File: config.mk
export PLATFORM = ihp-sg13g2
export DESIGN_NAME = cw305_reg_bus_arbiter_flat
export DESIGN_NICKNAME = d
export VERILOG_FILES = /design/src/rtl/cw305_reg_bus_arbiter_if.sv /design/src/rtl/cw305_reg_bus_arbiter.sv /design/src/flat_wrapper.sv
export SDC_FILE = /design/constraint.sdc
export NUM_CORES = 1
export LEC_CHECK = 0
export ABC_AREA = 1
export BUFFER_PORTS_ARGS = -buffer_cell sg13g2_buf_2
export CORE_AREA = 18 18 116 158
export CTS_CLUSTER_SIZE = 8
export DETAILED_ROUTE_END_ITERATION = 7
export DIE_AREA = 0 0 134 176
export GPL_ROUTABILITY_DRIVEN = 0
export PLACE_DENSITY = 0.86
export REMOVE_ABC_BUFFERS = 1
export SLEW_MARGIN = 20
export SYNTH_ARGS = -nofsm -noshare
export SYNTH_HDL_FRONTEND = slang
export SYNTH_SLANG_ARGS = --single-unit
File: constraint.sdc
create_clock -name usb_clk -period 3.6 [get_ports usb_clk]
set_clock_uncertainty 0.2 [all_clocks]
set_input_delay 0.18 -clock usb_clk [delete_from_list [all_inputs] [get_ports usb_clk]]
set_output_delay 0.18 -clock usb_clk [all_outputs]
set_load 0.02 [all_outputs]
File: src/rtl/cw305_reg_bus_arbiter_if.sv
// Register bus bundle between the two requesters, the arbiter and the register file.
// The arbiter takes the slave view; the requesters and the register file together take the master view.
interface cw305_reg_bus_arbiter_if #(
  parameter int AW = 24,
  parameter int BW = 8
);
  logic          m0_addrvalid;
  logic [AW-1:0] m0_address;
  logic [BW-1:0] m0_bytecnt;
  logic [7:0]    m0_wdata;
  logic          m0_read;
  logic          m0_write;
  logic          m0_grant;
  logic [7:0]    m0_rdata;
  logic          m0_rvalid;

  logic          m1_addrvalid;
  logic [AW-1:0] m1_address;
  logic [BW-1:0] m1_bytecnt;
  logic [7:0]    m1_wdata;
  logic          m1_read;
  logic          m1_write;
  logic          m1_grant;
  logic [7:0]    m1_rdata;
  logic          m1_rvalid;

  logic [AW-1:0] reg_address;
  logic [BW-1:0] reg_bytecnt;
  logic [7:0]    write_data;
  logic          reg_read;
  logic          reg_write;
  logic          reg_addrvalid;
  logic [7:0]    read_data;

  modport slave (
    input  m0_addrvalid, m0_address, m0_bytecnt, m0_wdata, m0_read, m0_write,
    output m0_grant, m0_rdata, m0_rvalid,
    input  m1_addrvalid, m1_address, m1_bytecnt, m1_wdata, m1_read, m1_write,
    output m1_grant, m1_rdata, m1_rvalid,
    output reg_address, reg_bytecnt, write_data, reg_read, reg_write, reg_addrvalid,
    input  read_data
  );

  modport master (
    output m0_addrvalid, m0_address, m0_bytecnt, m0_wdata, m0_read, m0_write,
    input  m0_grant, m0_rdata, m0_rvalid,
    output m1_addrvalid, m1_address, m1_bytecnt, m1_wdata, m1_read, m1_write,
    input  m1_grant, m1_rdata, m1_rvalid,
    input  reg_address, reg_bytecnt, write_data, reg_read, reg_write, reg_addrvalid,
    output read_data
  );
endinterface

File: src/rtl/cw305_reg_bus_arbiter.sv
// Round-robin, burst-locked arbiter sharing the register bus between the USB front end (m0)
// and the SimpleSerial2 bridge (m1), with tagged read return and an ownership watchdog.
//
// state   | meaning
// S_IDLE  | bus free, arbitrate between unblocked requesters
// S_OWN0  | m0 owns the bus, its inputs are registered onto the bus
// S_OWN1  | m1 owns the bus, its inputs are registered onto the bus
// S_DRAIN | ownership released, waiting for in-flight reads to return
module cw305_reg_bus_arbiter #(
  parameter int pBYTECNT_SIZE = 8,
  parameter int pADDR_WIDTH   = 32,
  parameter int pREAD_LAT     = 2,
  parameter int pTIMEOUT      = 1024
) (
  input  logic usb_clk,
  input  logic resetn,
  cw305_reg_bus_arbiter_if.slave bus,
  input  logic err_clr,
  output logic timeout_err,
  output logic owner
);

  localparam int          AW         = pADDR_WIDTH - pBYTECNT_SIZE;
  localparam logic [15:0] LP_TIMEOUT = 16'(pTIMEOUT);

  typedef enum logic [1:0] {S_IDLE, S_OWN0, S_OWN1, S_DRAIN} state_t;

  state_t                   r_state;
  logic                     r_last;
  logic                     r_owner;
  logic                     r_grant0, r_grant1;
  logic                     r_block0, r_block1;
  logic                     r_timeout_err;
  logic [15:0]              r_wd_cnt;
  logic [AW-1:0]            r_reg_address;
  logic [pBYTECNT_SIZE-1:0] r_reg_bytecnt;
  logic [7:0]               r_write_data;
  logic                     r_reg_read, r_reg_write, r_reg_addrvalid;
  logic                     r_reg_tag;
  logic [pREAD_LAT-1:0]     r_pipe_v;
  logic [pREAD_LAT-1:0]     r_pipe_tag;
  logic [7:0]               r_m0_rdata, r_m1_rdata;
  logic                     r_m0_rvalid, r_m1_rvalid;

  logic                     w_req0, w_req1, w_pick1, w_own1;
  logic                     w_av, w_rd, w_wr, w_strobe, w_fire, w_inflight;
  logic [AW-1:0]            w_addr;
  logic [pBYTECNT_SIZE-1:0] w_bc;
  logic [7:0]               w_wd;
  logic [15:0]              w_cnt_nxt;

  assign w_req0  = bus.m0_addrvalid & ~r_block0;
  assign w_req1  = bus.m1_addrvalid & ~r_block1;
  // On a tie the requester that was not granted last time wins.
  assign w_pick1 = w_req1 & (~w_req0 | ~r_last);

  assign w_own1   = (r_state == S_OWN1);
  assign w_av     = w_own1 ? bus.m1_addrvalid : bus.m0_addrvalid;
  assign w_rd     = w_own1 ? bus.m1_read      : bus.m0_read;
  assign w_wr     = w_own1 ? bus.m1_write     : bus.m0_write;
  assign w_addr   = w_own1 ? bus.m1_address   : bus.m0_address;
  assign w_bc     = w_own1 ? bus.m1_bytecnt   : bus.m0_bytecnt;
  assign w_wd     = w_own1 ? bus.m1_wdata     : bus.m0_wdata;
  assign w_strobe = w_rd | w_wr;

  assign w_cnt_nxt = (r_wd_cnt == 16'hFFFF) ? r_wd_cnt : r_wd_cnt + 16'd1;
  assign w_fire    = (pTIMEOUT != 0) && (w_cnt_nxt >= LP_TIMEOUT);

  // The last pipe stage is consumed on this edge, so it no longer counts as in flight.
  always_comb begin
    w_inflight = r_reg_read;
    for (int i = 0; i < pREAD_LAT - 1; i++) w_inflight = w_inflight | r_pipe_v[i];
  end

  always_ff @(posedge usb_clk) begin
    if (!resetn) begin
      r_state         <= S_IDLE;
      r_last          <= 1'b1;
      r_owner         <= 1'b0;
      r_grant0        <= 1'b0;
      r_grant1        <= 1'b0;
      r_block0        <= 1'b0;
      r_block1        <= 1'b0;
      r_timeout_err   <= 1'b0;
      r_wd_cnt        <= '0;
      r_reg_address   <= '0;
      r_reg_bytecnt   <= '0;
      r_write_data    <= '0;
      r_reg_read      <= 1'b0;
      r_reg_write     <= 1'b0;
      r_reg_addrvalid <= 1'b0;
      r_reg_tag       <= 1'b0;
      r_pipe_v        <= '0;
      r_pipe_tag      <= '0;
      r_m0_rdata      <= '0;
      r_m1_rdata      <= '0;
      r_m0_rvalid     <= 1'b0;
      r_m1_rvalid     <= 1'b0;
    end else begin
      r_m0_rvalid     <= 1'b0;
      r_m1_rvalid     <= 1'b0;
      r_reg_read      <= 1'b0;
      r_reg_write     <= 1'b0;
      r_reg_addrvalid <= 1'b0;

      r_pipe_v[0]   <= r_reg_read;
      r_pipe_tag[0] <= r_reg_tag;
      for (int i = 1; i < pREAD_LAT; i++) begin
        r_pipe_v[i]   <= r_pipe_v[i-1];
        r_pipe_tag[i] <= r_pipe_tag[i-1];
      end

      if (r_pipe_v[pREAD_LAT-1]) begin
        if (r_pipe_tag[pREAD_LAT-1]) begin
          r_m1_rdata  <= bus.read_data;
          r_m1_rvalid <= 1'b1;
        end else begin
          r_m0_rdata  <= bus.read_data;
          r_m0_rvalid <= 1'b1;
        end
      end

      if (!bus.m0_addrvalid) r_block0 <= 1'b0;
      if (!bus.m1_addrvalid) r_block1 <= 1'b0;
      if (err_clr) r_timeout_err <= 1'b0;

      case (r_state)
        S_IDLE: begin
          r_wd_cnt <= '0;
          if (w_req0 | w_req1) begin
            r_owner  <= w_pick1;
            r_last   <= w_pick1;
            r_grant0 <= ~w_pick1;
            r_grant1 <= w_pick1;
            r_state  <= w_pick1 ? S_OWN1 : S_OWN0;
          end
        end
        S_OWN0, S_OWN1: begin
          r_reg_address   <= w_addr;
          r_reg_bytecnt   <= w_bc;
          r_write_data    <= w_wd;
          r_reg_read      <= w_rd & ~w_wr;
          r_reg_write     <= w_wr;
          r_reg_addrvalid <= w_av;
          r_reg_tag       <= w_own1;
          if (!w_av) begin
            r_state  <= S_DRAIN;
            r_grant0 <= 1'b0;
            r_grant1 <= 1'b0;
            r_wd_cnt <= '0;
          end else if (w_strobe) begin
            r_wd_cnt <= '0;
          end else if (w_fire) begin
            r_state         <= S_DRAIN;
            r_grant0        <= 1'b0;
            r_grant1        <= 1'b0;
            r_wd_cnt        <= '0;
            r_reg_addrvalid <= 1'b0;
            r_timeout_err   <= 1'b1;
            if (w_own1) r_block1 <= 1'b1;
            else        r_block0 <= 1'b1;
          end else begin
            r_wd_cnt <= w_cnt_nxt;
          end
        end
        S_DRAIN: begin
          if (!w_inflight) r_state <= S_IDLE;
        end
        default: r_state <= S_IDLE;
      endcase
    end
  end

  assign bus.m0_grant      = r_grant0;
  assign bus.m1_grant      = r_grant1;
  assign bus.m0_rdata      = r_m0_rdata;
  assign bus.m1_rdata      = r_m1_rdata;
  assign bus.m0_rvalid     = r_m0_rvalid;
  assign bus.m1_rvalid     = r_m1_rvalid;
  assign bus.reg_address   = r_reg_address;
  assign bus.reg_bytecnt   = r_reg_bytecnt;
  assign bus.write_data    = r_write_data;
  assign bus.reg_read      = r_reg_read;
  assign bus.reg_write     = r_reg_write;
  assign bus.reg_addrvalid = r_reg_addrvalid;
  assign timeout_err       = r_timeout_err;
  assign owner             = r_owner;

endmodule

File: src/flat_wrapper.sv
// flat-port wrapper written by rule: the top's interface ports become plain ports
module cw305_reg_bus_arbiter_flat 
#(
  parameter int pBYTECNT_SIZE = 8,
  parameter int pADDR_WIDTH   = 32,
  parameter int pREAD_LAT     = 2,
  parameter int pTIMEOUT      = 1024
)
  (usb_clk, resetn, err_clr, timeout_err, owner, bus_m0_addrvalid, bus_m0_address, bus_m0_bytecnt, bus_m0_wdata, bus_m0_read, bus_m0_write, bus_m0_grant, bus_m0_rdata, bus_m0_rvalid, bus_m1_addrvalid, bus_m1_address, bus_m1_bytecnt, bus_m1_wdata, bus_m1_read, bus_m1_write, bus_m1_grant, bus_m1_rdata, bus_m1_rvalid, bus_reg_address, bus_reg_bytecnt, bus_write_data, bus_reg_read, bus_reg_write, bus_reg_addrvalid, bus_read_data);
  cw305_reg_bus_arbiter_if #(.AW((24)), .BW(8)) bus_i ();
  input  logic usb_clk;
  input  logic resetn;
  input  logic err_clr;
  output logic timeout_err;
  output logic owner;
  input wire logic [$bits(bus_i.m0_addrvalid)-1:0] bus_m0_addrvalid;
  input wire logic [$bits(bus_i.m0_address)-1:0] bus_m0_address;
  input wire logic [$bits(bus_i.m0_bytecnt)-1:0] bus_m0_bytecnt;
  input wire logic [$bits(bus_i.m0_wdata)-1:0] bus_m0_wdata;
  input wire logic [$bits(bus_i.m0_read)-1:0] bus_m0_read;
  input wire logic [$bits(bus_i.m0_write)-1:0] bus_m0_write;
  output wire logic [$bits(bus_i.m0_grant)-1:0] bus_m0_grant;
  output wire logic [$bits(bus_i.m0_rdata)-1:0] bus_m0_rdata;
  output wire logic [$bits(bus_i.m0_rvalid)-1:0] bus_m0_rvalid;
  input wire logic [$bits(bus_i.m1_addrvalid)-1:0] bus_m1_addrvalid;
  input wire logic [$bits(bus_i.m1_address)-1:0] bus_m1_address;
  input wire logic [$bits(bus_i.m1_bytecnt)-1:0] bus_m1_bytecnt;
  input wire logic [$bits(bus_i.m1_wdata)-1:0] bus_m1_wdata;
  input wire logic [$bits(bus_i.m1_read)-1:0] bus_m1_read;
  input wire logic [$bits(bus_i.m1_write)-1:0] bus_m1_write;
  output wire logic [$bits(bus_i.m1_grant)-1:0] bus_m1_grant;
  output wire logic [$bits(bus_i.m1_rdata)-1:0] bus_m1_rdata;
  output wire logic [$bits(bus_i.m1_rvalid)-1:0] bus_m1_rvalid;
  output wire logic [$bits(bus_i.reg_address)-1:0] bus_reg_address;
  output wire logic [$bits(bus_i.reg_bytecnt)-1:0] bus_reg_bytecnt;
  output wire logic [$bits(bus_i.write_data)-1:0] bus_write_data;
  output wire logic [$bits(bus_i.reg_read)-1:0] bus_reg_read;
  output wire logic [$bits(bus_i.reg_write)-1:0] bus_reg_write;
  output wire logic [$bits(bus_i.reg_addrvalid)-1:0] bus_reg_addrvalid;
  input wire logic [$bits(bus_i.read_data)-1:0] bus_read_data;
  assign bus_i.m0_addrvalid = bus_m0_addrvalid;
  assign bus_i.m0_address = bus_m0_address;
  assign bus_i.m0_bytecnt = bus_m0_bytecnt;
  assign bus_i.m0_wdata = bus_m0_wdata;
  assign bus_i.m0_read = bus_m0_read;
  assign bus_i.m0_write = bus_m0_write;
  assign bus_m0_grant = bus_i.m0_grant;
  assign bus_m0_rdata = bus_i.m0_rdata;
  assign bus_m0_rvalid = bus_i.m0_rvalid;
  assign bus_i.m1_addrvalid = bus_m1_addrvalid;
  assign bus_i.m1_address = bus_m1_address;
  assign bus_i.m1_bytecnt = bus_m1_bytecnt;
  assign bus_i.m1_wdata = bus_m1_wdata;
  assign bus_i.m1_read = bus_m1_read;
  assign bus_i.m1_write = bus_m1_write;
  assign bus_m1_grant = bus_i.m1_grant;
  assign bus_m1_rdata = bus_i.m1_rdata;
  assign bus_m1_rvalid = bus_i.m1_rvalid;
  assign bus_reg_address = bus_i.reg_address;
  assign bus_reg_bytecnt = bus_i.reg_bytecnt;
  assign bus_write_data = bus_i.write_data;
  assign bus_reg_read = bus_i.reg_read;
  assign bus_reg_write = bus_i.reg_write;
  assign bus_reg_addrvalid = bus_i.reg_addrvalid;
  assign bus_i.read_data = bus_read_data;
  cw305_reg_bus_arbiter #(.pBYTECNT_SIZE(pBYTECNT_SIZE), .pADDR_WIDTH(pADDR_WIDTH), .pREAD_LAT(pREAD_LAT), .pTIMEOUT(pTIMEOUT)) u_core (.usb_clk(usb_clk), .resetn(resetn), .bus(bus_i), .err_clr(err_clr), .timeout_err(timeout_err), .owner(owner));
endmodule
# After elaboration in Yosys (flattened, before gate mapping)
# Cells that the tools add are included.
classes:
  n_addsub: 1
  bitwise_logic: 15
  n_mul: 0
  n_lt_le_gt_ge: 1
  div: 0
  eq_ne: 8
  n_reduce_logical: 11
  mux: 46
  shifts: 0
op_table:
  columns: ["op", "count"]
  rows:
  - ["2-to-1 mux 16 bit", 4]
  - ["case mux 16 bit (2 select lines)", 1]
  - ["2-to-1 mux 1 bit", 29]
  - ["2-to-1 mux 24 bit", 1]
  - ["adder 16 x 1 -> 16 bit, second input constant", 1]
  - ["== test 16 bit, second input constant", 1]
  - [">= comparator 16 x 11 -> 1 bit, second input constant", 1]
  - ["2-to-1 mux 8 bit", 2]
  - ["2-to-1 mux 2 bit", 6]
  - ["AND reduction 2 bit", 5]
  - ["AND reduction 4 bit", 2]
  - ["NOT 1 bit", 7]
  - ["inequality test 3 bit, second input constant", 2]
  - ["case mux 2 bit (3 select lines)", 1]
  - ["AND 1 bit", 4]
  - ["== test 2 bit, second input constant", 2]
  - ["bitwise OR 1 bit", 4]
  - ["case mux 1 bit (2 select lines)", 2]
  - ["AND reduction 3 bit", 1]
  - ["== test 2 x 1 -> 1 bit, second input constant", 1]
  - ["logical NOT 2 bit", 1]
  - ["inequality test 2 x 1 -> 1 bit, second input constant", 1]
  - ["inequality test 2 bit, second input constant", 1]
  - ["nonzero test 2 bit", 1]
  - ["OR reduction 2 bit", 1]
totals:
  reg_bits: 91
  rom_bits: 0
  out_inout_bits: 65
  mem_count: 0
  ramBits: 0
  latch_bits: 0

# Depth between registers and ports, before layout
# Gate-level depths: netlist (run 1).
logic_depth:
  ltp_word: 8
  depth_mapped: 11

# Least setup slack after synthesis (run 1)
# Ideal clock, no wire load.
synth_path:
  path_type: "register to register"
  from: "reg u_core.r_state[0]"
  to: "reg u_core.r_wd_cnt[0]"
  path_stages_with_launch: 10
  path_slack_ps: 2387
  synth_period_minus_slack_ps: 1213
  required_ps: 3274
  path_buffers: 2
  arrival_ps: 887
  path_cell_list: "dfrbpq_1 inv_4 nor2_2 buf_8 nand2_1 o21ai_1 nand3_1 a21o_1 buf_4 nor3_2"
synth_between:
  elab_chain_len: 6
  elab_cells_between_ends: 12
  classes_between: "eq/ne: 2; mux: 6; bitwise: 1; reduce/logical: 3"
synth_lines:
  columns: ["element", "line", "rtl"]
  rows:
  - ["start, declared", "cw305_reg_bus_arbiter.sv:28", "state_t r_state;"]
  - ["start signal, assigned", "cw305_reg_bus_arbiter.sv:135", "r_state <= w_pick1 ? S_OWN1 : S_OWN0;"]
  - ["== test 2 bit", "cw305_reg_bus_arbiter.sv:57, cw305_reg_bus_arbiter.sv:127", null]
  - ["2-to-1 mux 1 bit, on equally long branches", "cw305_reg_bus_arbiter.sv:59, cw305_reg_bus_arbiter.sv:60", null]
  - ["bitwise OR 1 bit", "cw305_reg_bus_arbiter.sv:64", "assign w_strobe = w_rd | w_wr;"]
  - ["2-to-1 mux 16 bit", "cw305_reg_bus_arbiter.sv:151", "end else if (w_strobe) begin"]
  - ["2-to-1 mux 16 bit", "cw305_reg_bus_arbiter.sv:146", "if (!w_av) begin"]
  - ["case mux 16 bit (2 select lines)", "cw305_reg_bus_arbiter.sv:127", "case (r_state)"]
  - ["end signal, assigned", "cw305_reg_bus_arbiter.sv:163", "r_wd_cnt <= w_cnt_nxt;"]
  - ["end, declared", "cw305_reg_bus_arbiter.sv:34", "logic [15:0] r_wd_cnt;"]
# Several ways; a longest one is shown, not always the timed one.
# A chain may end at the register's enable or synchronous reset.

# Worst setup path after layout (run 1)
layout_path:
  from: "reg u_core.r_state[1]"
  to: "reg u_core.r_write_data[1], in the netlist u_core.bus.write_data[1]"
layout_between:
  elab_chain_len: 2
  elab_cells_between_ends: 4
  classes_between: "eq/ne: 2; mux: 1; reduce/logical: 1"
layout_lines:
  columns: ["element", "line", "rtl"]
  rows:
  - ["== test 2 bit or == test 2 x 1 -> 1 bit (tied branches)", "cw305_reg_bus_arbiter.sv:57, cw305_reg_bus_arbiter.sv:127", null]
  - ["2-to-1 mux 8 bit or OR reduction 2 bit (tied branches)", "cw305_reg_bus_arbiter.sv:63, cw305_reg_bus_arbiter.sv:127", null]
  - ["end signal, assigned", "cw305_reg_bus_arbiter.sv:141", "r_write_data <= w_wd;"]
  - ["end, declared", "cw305_reg_bus_arbiter.sv:37", "logic [7:0] r_write_data;"]
# Several ways; a longest one is shown, not always the timed one.

==> out/results.ini, run 1 <==
[run_status]
status=complete, but fails checks
violations=max-fanout violations

[yosys]
yosysWarnings=1
syn_avg_cell_area_um2=17.70
synthCells=398
ys_ff_latch=85
syn-cell-area_um2=7044
yosys.area.top_type=dfrbpq_1
synth_area_leaders=dfrbpq_1 59%, a221oi_1 7.8%, nor2_1 6.0%, nor2b_1 5.4%, nand2_1 3.5%
synthDistinctLibCells=27
yosysSeqAreaShare=0.5912
synth_top_cell_area_share=0.5912

[layout]
diodes=0
register_area_um2=4164
utilization=0.8447
design_area_um2=11200
layout-drive-gt1-share=0.2535
multi_input_comb_area_um2=2515
final_common_cell=buf_2
layout.nets=865
syn_to_final_growth_pct=59.02
layout_common_cells=161 x buf_2, 99 x dlygate4sd3_1, 85 x dfrbpq_1, 85 x tiehi, 58 x nor2_1
nFillCells=444
fin_cells=777

[route]
drcViolationCount=0
via_count=4253
firstDrtPassIters=5
wl_metal2_um=12140
wl_um=21230
ant_nets=0
drt-initial-drc-count=279
wl_metal3_um=7441
dr_wl_metal4_um=1649
wl_per_cell_um=27.32
viasPerCell=5.474

[min_path]
min_delay_path_depth=2
min_to=u_core.r_pipe_tag[1]
hold_path.class=register to register
min_from=u_core.r_pipe_tag[0]

[pwr]
fin_total_pwr_mw=3.148
power_leakage_nw=233.6
ir_drop_mv=2.816
powerDensity_nw_per_um2=281.0

[setup_path]
r2r_start=u_core.r_state[1]
crit_path_max_fanout=8
r2r-end=u_core.bus.write_data[1]
rr_worst_depth=9
startpoint=u_core.r_state[1]
required_ns=3.60
rrSetupSlack_ns=1.34
criticalPathCategory=register to register
worstPathArrival_ns=2.26
endpoint_kind=register
cp-start-kind=register

[sta]
fmax_ghz=0.4424
max_slew.worst_pin.slew_ns=0.2446
holdWs_ns=0.06250
finalHoldViolCount=0
setup_tns_ns=0
finalCriticalPeriod_ns=2.260
fin_ws_ns=1.340
drv_slew=0
fanout_violations=1
setup_viol=0
slew_headroom=0.9024
fin_crit_sh=0.6279
rsz0062_at_grt=false

[placed_design]
post-dp-hpwl_um=13110
port_buffers=161
dpl_worst_slack_ns=1.869
placed_area_um2=9132
dp.cells=650

[clock_network]
ctsResizeCount=0
clock_latency_ns=0.33
post_cts.repair.setup_buffers=0
tritoncts=built
cts_num_sinks=85
clock_path_buffers=2
cts-htree-levels=4
cts-root-buf=buf_4
cts.clk_slew.worst_paths_ns=0.04
cts_buffers=17
holdBufCountCts=99

[grt]
busiest_layer=Metal2
antenna_found_initial=0
grt_pass1_wl_um=31680
metal3_usage=0.1550
grt_overflow=0
grtUsagemetal4=0.01777
gr-usage-all-layers=0.1250
grt_max_degree=17
gr-usage-metal2=0.3526
grt_pass1_vias=4317

[job]
maxCapViolCount=0

[floorplanning]
dieArea_um2=23580
taps=0
rows=36
io_pins=162
start_util=0.5312
core_area_um2=13260
dieHeight_um=176
die_w_um=134

[per-layer routing]
metal | up-vias | share of wire
Metal5 | - | 0.00014
Metal4 | 2 | 0.078
Metal3 | 204 | 0.35
Metal2 | 1953 | 0.57
Metal1 | 2094 | -
[power by group]
group          total, mW  switching, mW  internal [mW]
clock network      0.601          0.257          0.344
logic              0.976          0.462          0.514
registers           1.57         0.0698           1.50
total               3.15          0.788           2.36
[state kept, by name, indices dropped and copies added (netlist names), 8 cells and up]
| register | cells |
|---|---|
| u_core.bus.reg_bytecnt | 8 |
| u_core.bus.reg_address | 24 |
| u_core.bus.write_data | 8 |
| u_core.bus.m1_rdata | 8 |
| u_core.bus.m0_rdata | 8 |
| u_core.r_wd_cnt | 10 |
[critical path, stage by stage (launching register included)]
cell and delay (ns):
dfrbpq_1 0.25, nor2_2 0.08, buf_1 0.15, nor2_1 0.24, buf_1 0.20, buf_1 0.17, buf_1 0.19, a221oi_1 0.13
dlygate4sd3_1 0.43, nor2_1 0.08
[synthesized netlist by cell type]
| cell type | n |
|---|---|
| dfrbpq_1 | 85 |
| buf_2 | 5 |
| nand2_1 | 34 |
| nor3_2 | 8 |
| buf_4 | 1 |
| nor2b_1 | 42 |
| a221oi_1 | 38 |
| nor3_1 | 3 |
| nand3b_1 | 1 |
| nand4_1 | 2 |
| buf_1 | 19 |
| xnor2_1 | 1 |
| nor2_2 | 6 |
| a21oi_1 | 27 |
| and2_1 | 4 |
| inv_4 | 1 |
| nor2_1 | 58 |
| a22oi_1 | 2 |
| nand2_2 | 3 |
| o21ai_1 | 19 |
| nor2b_2 | 1 |
| inv_1 | 23 |
| tiehi | 1 |
| nand3_1 | 9 |
| nand2b_1 | 3 |
| a21o_1 | 1 |
| buf_8 | 1 |
[worst max path at each step]
stage	to	slack [ns]
floorplan	u_core.bus.m0_grant	1.54
global placement	u_core.bus.write_data[1]	1.97
detailed placement	u_core.bus.write_data[5]	1.87
CTS	u_core.bus.write_data[5]	1.49
global route	u_core.bus.write_data[1]	1.19
finish	u_core.bus.write_data[1]	1.34
[kinds of logic (layout without fill, tap and decap cells)]
family / count (synthesis) / in the layout / share of synthesized area
buf+inv: 50 / 345 / 0.05075
xor+xnor: 1 / 1 / 0.002061
simple gates: 174 / 174 / 0.2125
compound gates: 87 / 87 / 0.1424
flops: 85 / 85 / 0.5912
other cells: 1 / 85 / 0.001030
[layout make-up]
| class | count | area share |
|---|---|---|
| clock buffer | 17 | 0.03499 |
| clock inverter | 11 | 0.005346 |
| inverter | 24 | 0.01215 |
| multi-input combinational | 262 | 0.2245 |
| sequential | 85 | 0.3718 |
| tie | 85 | 0.05508 |
| timing repair buffer | 293 | 0.2961 |
Note: power is estimated with default switching activity, not from simulation.
==> run 2, diff against run 1 <==
--- a/config.mk
+++ b/config.mk
@@ -7,12 +7,12 @@
 export LEC_CHECK = 0
 export ABC_AREA = 1
 export BUFFER_PORTS_ARGS = -buffer_cell sg13g2_buf_2
-export CORE_AREA = 18 18 116 158
+export CORE_AREA = 18 18 125 171
 export CTS_CLUSTER_SIZE = 8
 export DETAILED_ROUTE_END_ITERATION = 7
-export DIE_AREA = 0 0 134 176
+export DIE_AREA = 0 0 143 189
 export GPL_ROUTABILITY_DRIVEN = 0
-export PLACE_DENSITY = 0.86
+export PLACE_DENSITY = 0.77
 export REMOVE_ABC_BUFFERS = 1
 export SLEW_MARGIN = 20
 export SYNTH_ARGS = -nofsm -noshare
==> constraint.sdc (replaced) <==
create_clock -name usb_clk -period 1.9 [get_ports usb_clk]
set_clock_uncertainty 0.2 [all_clocks]
set_input_delay 0.095 -clock usb_clk [delete_from_list [all_inputs] [get_ports usb_clk]]
set_output_delay 0.095 -clock usb_clk [all_outputs]
set_load 0.02 [all_outputs]
==> run 2 against run 1 <==
Compared with the run above:
- the flow still finishes with violations (max-fanout violations)
- wire length fell by 5.6%
- cell area rose by 4.0%
- global-route usage fell by 2.3 points
- maximum frequency rose by 27%
- count of clock-buffer cells in the layout did not move
==> out/results.ini, run 2 (synthesized netlist as in run 1, its figures left out) <==
[run_status]
status=complete, but fails checks  ; unchanged
violations=max-fanout violations  ; unchanged

[layout]
final_common_cell=buf_2  ; unchanged
layout_common_cells=162 x buf_2, 99 x dlygate4sd3_1, 85 x tiehi  ; was 161 x buf_2, 99 x dlygate4sd3_1, 85 x dfrbpq_1, 85 x tiehi, 58 x nor2_1
largest_reg_flops=24  ; unchanged
fin_cells=787  ; was 777
diodes=0  ; unchanged
syn_to_final_growth_pct=65.33  ; was 59.02%
layout-drive-gt1-share=0.2554  ; was 0.2535
design_area_um2=11640  ; was 11,200 µm²
utilization=0.7227  ; was 0.8447
layout.nets=875  ; was 865

[placed_design]
post-dp-hpwl_um=13510  ; was 13,110 µm
dpl_worst_slack_ns=0.2532  ; was 1.869 ns
port_buffers=161  ; unchanged
dp.cells=654  ; was 650
placed_area_um2=9163  ; was 9132 µm²

[route]
drcViolationCount=0  ; unchanged
via_count=4118  ; was 4,253
wl_per_cell_um=25.47  ; was 27.32 µm
viasPerCell=5.233  ; was 5.474
ant_nets=0  ; unchanged
firstDrtPassIters=4  ; was 5
drt-initial-drc-count=350  ; was 279
wl_um=20040  ; was 21,230 µm

[floorplanning]
io_pins=162  ; unchanged
dieArea_um2=27030  ; was 23,580 µm²
core_area_um2=16110  ; was 13,260 µm²
die_w_um=143  ; was 134 µm
taps=0  ; unchanged
rows=40  ; was 36
start_util=0.4372  ; was 0.5312
dieHeight_um=189  ; was 176 µm

[grt]
gr-usage-all-layers=0.1024  ; was 0.1250
grt_pass1_vias=4265  ; was 4,317
antenna_found_initial=0  ; unchanged
grt_max_degree=17  ; unchanged
grt_overflow=0  ; unchanged
grt_pass1_wl_um=30380  ; was 31,680 µm

[clock_network]
cts-root-buf=buf_8  ; was buf_4
clock_path_buffers=2  ; unchanged
cts_buffers=17  ; unchanged
cts-htree-levels=4  ; unchanged
clock_latency_ns=0.30  ; was 0.33 ns
cts.clk_slew.worst_paths_ns=0.03  ; was 0.04 ns
tritoncts=built  ; unchanged
cts_num_sinks=85  ; unchanged

[sta]
setup_viol=0  ; unchanged
rsz0062_at_grt=false  ; unchanged
fin_crit_sh=0.9402  ; was 0.6279
fmax_ghz=0.5598  ; was 0.4424 GHz
finalHoldViolCount=0  ; unchanged
fin_ws_ns=0.1136  ; was 1.340 ns
max_slew.worst_pin.slew_ns=0.2419  ; was 0.2446 ns
finalCriticalPeriod_ns=1.786  ; was 2.260 ns
slew_headroom=0.9035  ; was 0.9024
fanout_violations=1  ; unchanged
drv_slew=0  ; unchanged

[setup_path]
endpoint_kind=register  ; unchanged
cp-start-kind=register  ; unchanged
r2r_start=u_core.r_state[1]  ; unchanged
crit_path_max_fanout=7  ; was 8
criticalPathCategory=register to register  ; unchanged
worstPathArrival_ns=1.75  ; was 2.26 ns
required_ns=1.86  ; was 3.60 ns
startpoint=u_core.r_state[1]  ; unchanged

[pwr]
powerDensity_nw_per_um2=557.0  ; was 281.0 nW/µm²
power_leakage_nw=381.6  ; was 233.6 nW
ir_drop_mv=5.244  ; was 2.816 mV

[min_path]
hold_path.class=register to register  ; unchanged
min_from=u_core.r_pipe_tag[0]  ; unchanged

[job]
maxCapViolCount=0  ; unchanged

run 2: repair_timing:
item                                    4_1_cts  5_1_grt
hold buffers                                 99        0
gates resized for setup                       0        4
endpoints found under the setup margin        0       15
setup buffers                                 0        6
endpoints found under the hold margin        66        0
run 2: critical path, stage by stage (launching register included):
cell,delay [ns]
dfrbpq_1,0.23
nand2_2,0.09
buf_4,0.12
nand2_1,0.05
nand2_1,0.06
dlygate4sd3_1,0.39
nand2_1,0.06
dlygate4sd3_1,0.39
nor3_1,0.08
run 2: worst paths after layout:
kind,slack (ns),endpoint,cells past startpoint
worst min register to register,0.06,u_core.r_pipe_tag[1],2
worst max register to register,0.11,u_core.bus.reg_read,8
worst max-delay path,0.11,u_core.bus.reg_read,8
worst min-delay path,0.06,u_core.r_pipe_tag[1],2
run 2: layout make-up:
class / count / area (µm²)
timing repair buffer: 303 / 3398
multi-input combinational: 262 / 2518
clock inverter: 11 / 59.88
fill: 698 / 4467
sequential: 85 / 4166
clock buffer: 17 / 749.3
tie: 85 / 616.9
inverter: 24 / 136.1
run 2: through the flow:
step | TNS (ns) | hold WS [ns] | total power [mW]
detailed placement | 0 | 0.05501 | 4.180
global route | 0 | 0.07701 | 6.732
global placement | 0 | 0.04723 | 4.141
finish | 0 | 0.06183 | 6.486
CTS | 0 | 0.06068 | 6.421
floorplan | -4.855 | -0.02565 | 3.640
run 2: per-layer routing:
metal   track usage  wire [µm]  share of wire  vias up
Metal5            0         11        0.00055        -
Metal3       0.1309       7083           0.35      135
Metal4     0.005485        925          0.046        2
Metal2       0.2889      12020           0.60     1859
Metal1            -          -              -     2122
run 2: power breakdown:
part / internal, mW / total (mW) / switching [mW]
sequential: 2.85 / 2.97 / 0.123
combinational: 0.830 / 1.67 / 0.838
clock: 1.28 / 1.84 / 0.568
total: 4.96 / 6.49 / 1.53
==> run 3, diff against run 2 <==
--- a/config.mk
+++ b/config.mk
@@ -13,6 +13,7 @@
 export DIE_AREA = 0 0 143 189
 export GPL_ROUTABILITY_DRIVEN = 0
 export PLACE_DENSITY = 0.77
+export RECOVER_POWER = 100
 export REMOVE_ABC_BUFFERS = 1
 export SLEW_MARGIN = 20
 export SYNTH_ARGS = -nofsm -noshare
==> run 3 against run 2 <==
Compared with the run above:
- the flow still finishes with violations (max-fanout violations)
- combinational power down 4%
- flip-flop and latch count did not move
- non-clock buffer count unchanged
- final cell count is the same
==> out/results.ini, run 3 (synthesized netlist as in run 1, its figures left out) <==
[sta]
finalHoldViolCount=0  ; unchanged
finalCriticalPeriod_ns=1.778  ; was 1.786 ns
drv_slew=0  ; unchanged
fin_ws_ns=0.1218  ; was 0.1136 ns
fmax_ghz=0.5624  ; was 0.5598 GHz
rsz0062_at_grt=false  ; unchanged
fin_crit_sh=0.9359  ; was 0.9402
setup_viol=0  ; unchanged
slew_headroom=0.9020  ; was 0.9035
max_slew.worst_pin.slew_ns=0.2456  ; was 0.2419 ns
fanout_violations=1  ; unchanged

[layout]
diodes=0  ; unchanged
nFillCells=748  ; was 698
syn_to_final_growth_pct=62.62  ; was 65.33%
layout_common_cells=108 x buf_1, 99 x dlygate4sd3_1, 95 x buf_2  ; was 162 x buf_2, 99 x dlygate4sd3_1, 85 x tiehi
largest_reg_flops=24  ; unchanged
layout.nets=875  ; unchanged
utilization=0.7109  ; was 0.7227
layout-drive-gt1-share=0.1563  ; was 0.2554
final_common_cell=buf_1  ; was buf_2

[clock_network]
cts-htree-levels=4  ; unchanged
clock_latency_ns=0.29  ; was 0.30 ns
tritoncts=built  ; unchanged
cts_buffers=17  ; unchanged
cts-root-buf=buf_8  ; unchanged
cts.clk_slew.worst_paths_ns=0.03  ; about the same
cts_num_sinks=85  ; unchanged
clock_path_buffers=2  ; unchanged

[route]
via_count=4186  ; was 4,118
firstDrtPassIters=4  ; unchanged
viasPerCell=5.319  ; was 5.233
wl_per_cell_um=25.44  ; was 25.47 µm
wl_um=20020  ; was 20,040 µm
drt-initial-drc-count=340  ; was 350
ant_nets=0  ; unchanged
drcViolationCount=0  ; unchanged

[setup_path]
crit_chain=nand2_2 > inv_1 > nor2_2 > buf_2 > buf_1 > a221oi_1 > dlygate4sd3_1 > nor2_1  ; was nand2_2 > buf_4 > nand2_1 > nand2_1 > dlygate4sd3_1 > nand2_1 > dlygate4sd3_1 > nor3_1
criticalPathCategory=register to register  ; unchanged
max_stage_delay_ns=0.43  ; was 0.39 ns
crit_buf_inv=4  ; was 3
cp-start-kind=register  ; unchanged
cpLargestDelayFamily=buffers and inverters  ; unchanged
r2r_start=u_core.r_state[1]  ; unchanged
required_ns=1.87  ; was 1.86 ns
endpoint_kind=register  ; unchanged
crit_path_max_fanout=7  ; unchanged
worstPathArrival_ns=1.75  ; about the same
startpoint=u_core.r_state[1]  ; unchanged
cp_slowest_cell=dlygate4sd3_1  ; unchanged

[min_path]
min_from=u_core.r_pipe_tag[0]  ; unchanged
hold_path.class=register to register  ; unchanged

[job]
maxCapViolCount=0  ; unchanged

[grt]
gr-usage-all-layers=0.1024  ; unchanged
grt_pass1_wl_um=30380  ; unchanged
antenna_found_initial=0  ; unchanged
grt_max_degree=17  ; unchanged
grt_overflow=0  ; unchanged
grt_pass1_vias=4265  ; unchanged

[placed_design]
dpl_worst_slack_ns=0.2532  ; unchanged
port_buffers=161  ; unchanged
post-dp-hpwl_um=13510  ; unchanged

[floorplanning]
dieArea_um2=27030  ; unchanged
start_util=0.4372  ; unchanged
dieHeight_um=189  ; unchanged
rows=40  ; unchanged
io_pins=162  ; unchanged
die_w_um=143  ; unchanged
core_area_um2=16110  ; unchanged
taps=0  ; unchanged

[run_status]
violations=max-fanout violations  ; unchanged
status=complete, but fails checks  ; unchanged

[pwr]
power_leakage_nw=382.1  ; was 381.6 nW
ir_drop_mv=5.164  ; was 5.244 mV
powerDensity_nw_per_um2=559.7  ; was 557.0 nW/µm²

==> run 3: cell count changes in the layout (fill, tap and decap cells not counted) <==
| cell | delta |
|---|---|
| nor2_2 | -2 |
| nand2_2 | -1 |
| buf_2 | -67 |
| nor3_1 | +8 |
| nor2_1 | +2 |
| buf_1 | +67 |
| nor3_2 | -8 |
| nand2_1 | +1 |
==> run 3: power by group <==
group	switching (mW)	internal [mW]
clock	0.566	1.28
combinational	0.823	0.775
sequential	0.120	2.85
total	1.51	4.90
==> run 3: cell type report <==
class	instances	area [µm²]	share of cell area
sequential	85	4166	0.3637
clock buffer	17	749.3	0.06542
inverter	24	136.1	0.01188
timing repair buffer	303	3277	0.2861
multi-input combinational	262	2449	0.2138
tie	85	616.9	0.05386
clock inverter	11	59.88	0.005227
==> run 3: through the flow <==
step	setup TNS (ns)	cell area, µm²	power, mW	hold WS [ns]	cells
6_report	0	11450	6.411	0.06078	787
5_1_grt	0	11450	6.667	0.07701	787
4_1_cts	0	11590	6.421	0.06068	781
3_5_place_dp	0	9163	4.180	0.05501	654
3_3_place_gp	0	9163	4.141	0.04723	654
2_1_floorplan	-4.855	7432	3.640	-0.02565	456
==> run 3: worst reg2reg max path: cells and delay by family (launching register included) <==
family | cells | stage delay, ns
buffers and inverters | 4 | 0.80
AO/OA/AOI/OAI | 1 | 0.17
AND/OR/NAND/NOR | 3 | 0.23
flip-flops | 1 | 0.25
==> run 3: final timing paths <==
check / end / slack, ns / depth (start not counted)
max reg2reg: u_core.bus.reg_address[19] / 0.12 / 8
min: u_core.r_pipe_tag[1] / 0.06 / 2
min reg2reg: u_core.r_pipe_tag[1] / 0.06 / 2
max: u_core.bus.reg_address[19] / 0.12 / 8
==> run 3: routing by layer <==
| layer | part of all wire | wire (µm) | global-route usage | up-vias |
|---|---|---|---|---|
| Metal5 | 0 | 0 | 0 | - |
| Metal4 | 0.062 | 1250 | 0.005485 | 0 |
| Metal3 | 0.36 | 7167 | 0.1309 | 168 |
| Metal2 | 0.58 | 11600 | 0.2889 | 1895 |
| Metal1 | - | - | - | 2123 |
==> run 3: timing repair <==
action | CTS | global route
setup buffers | 0 | 6
hold buffers | 99 | 0
endpoints found under the setup margin | 0 | 15
endpoints found under the hold margin | 66 | 0
resized for setup | 0 | 4
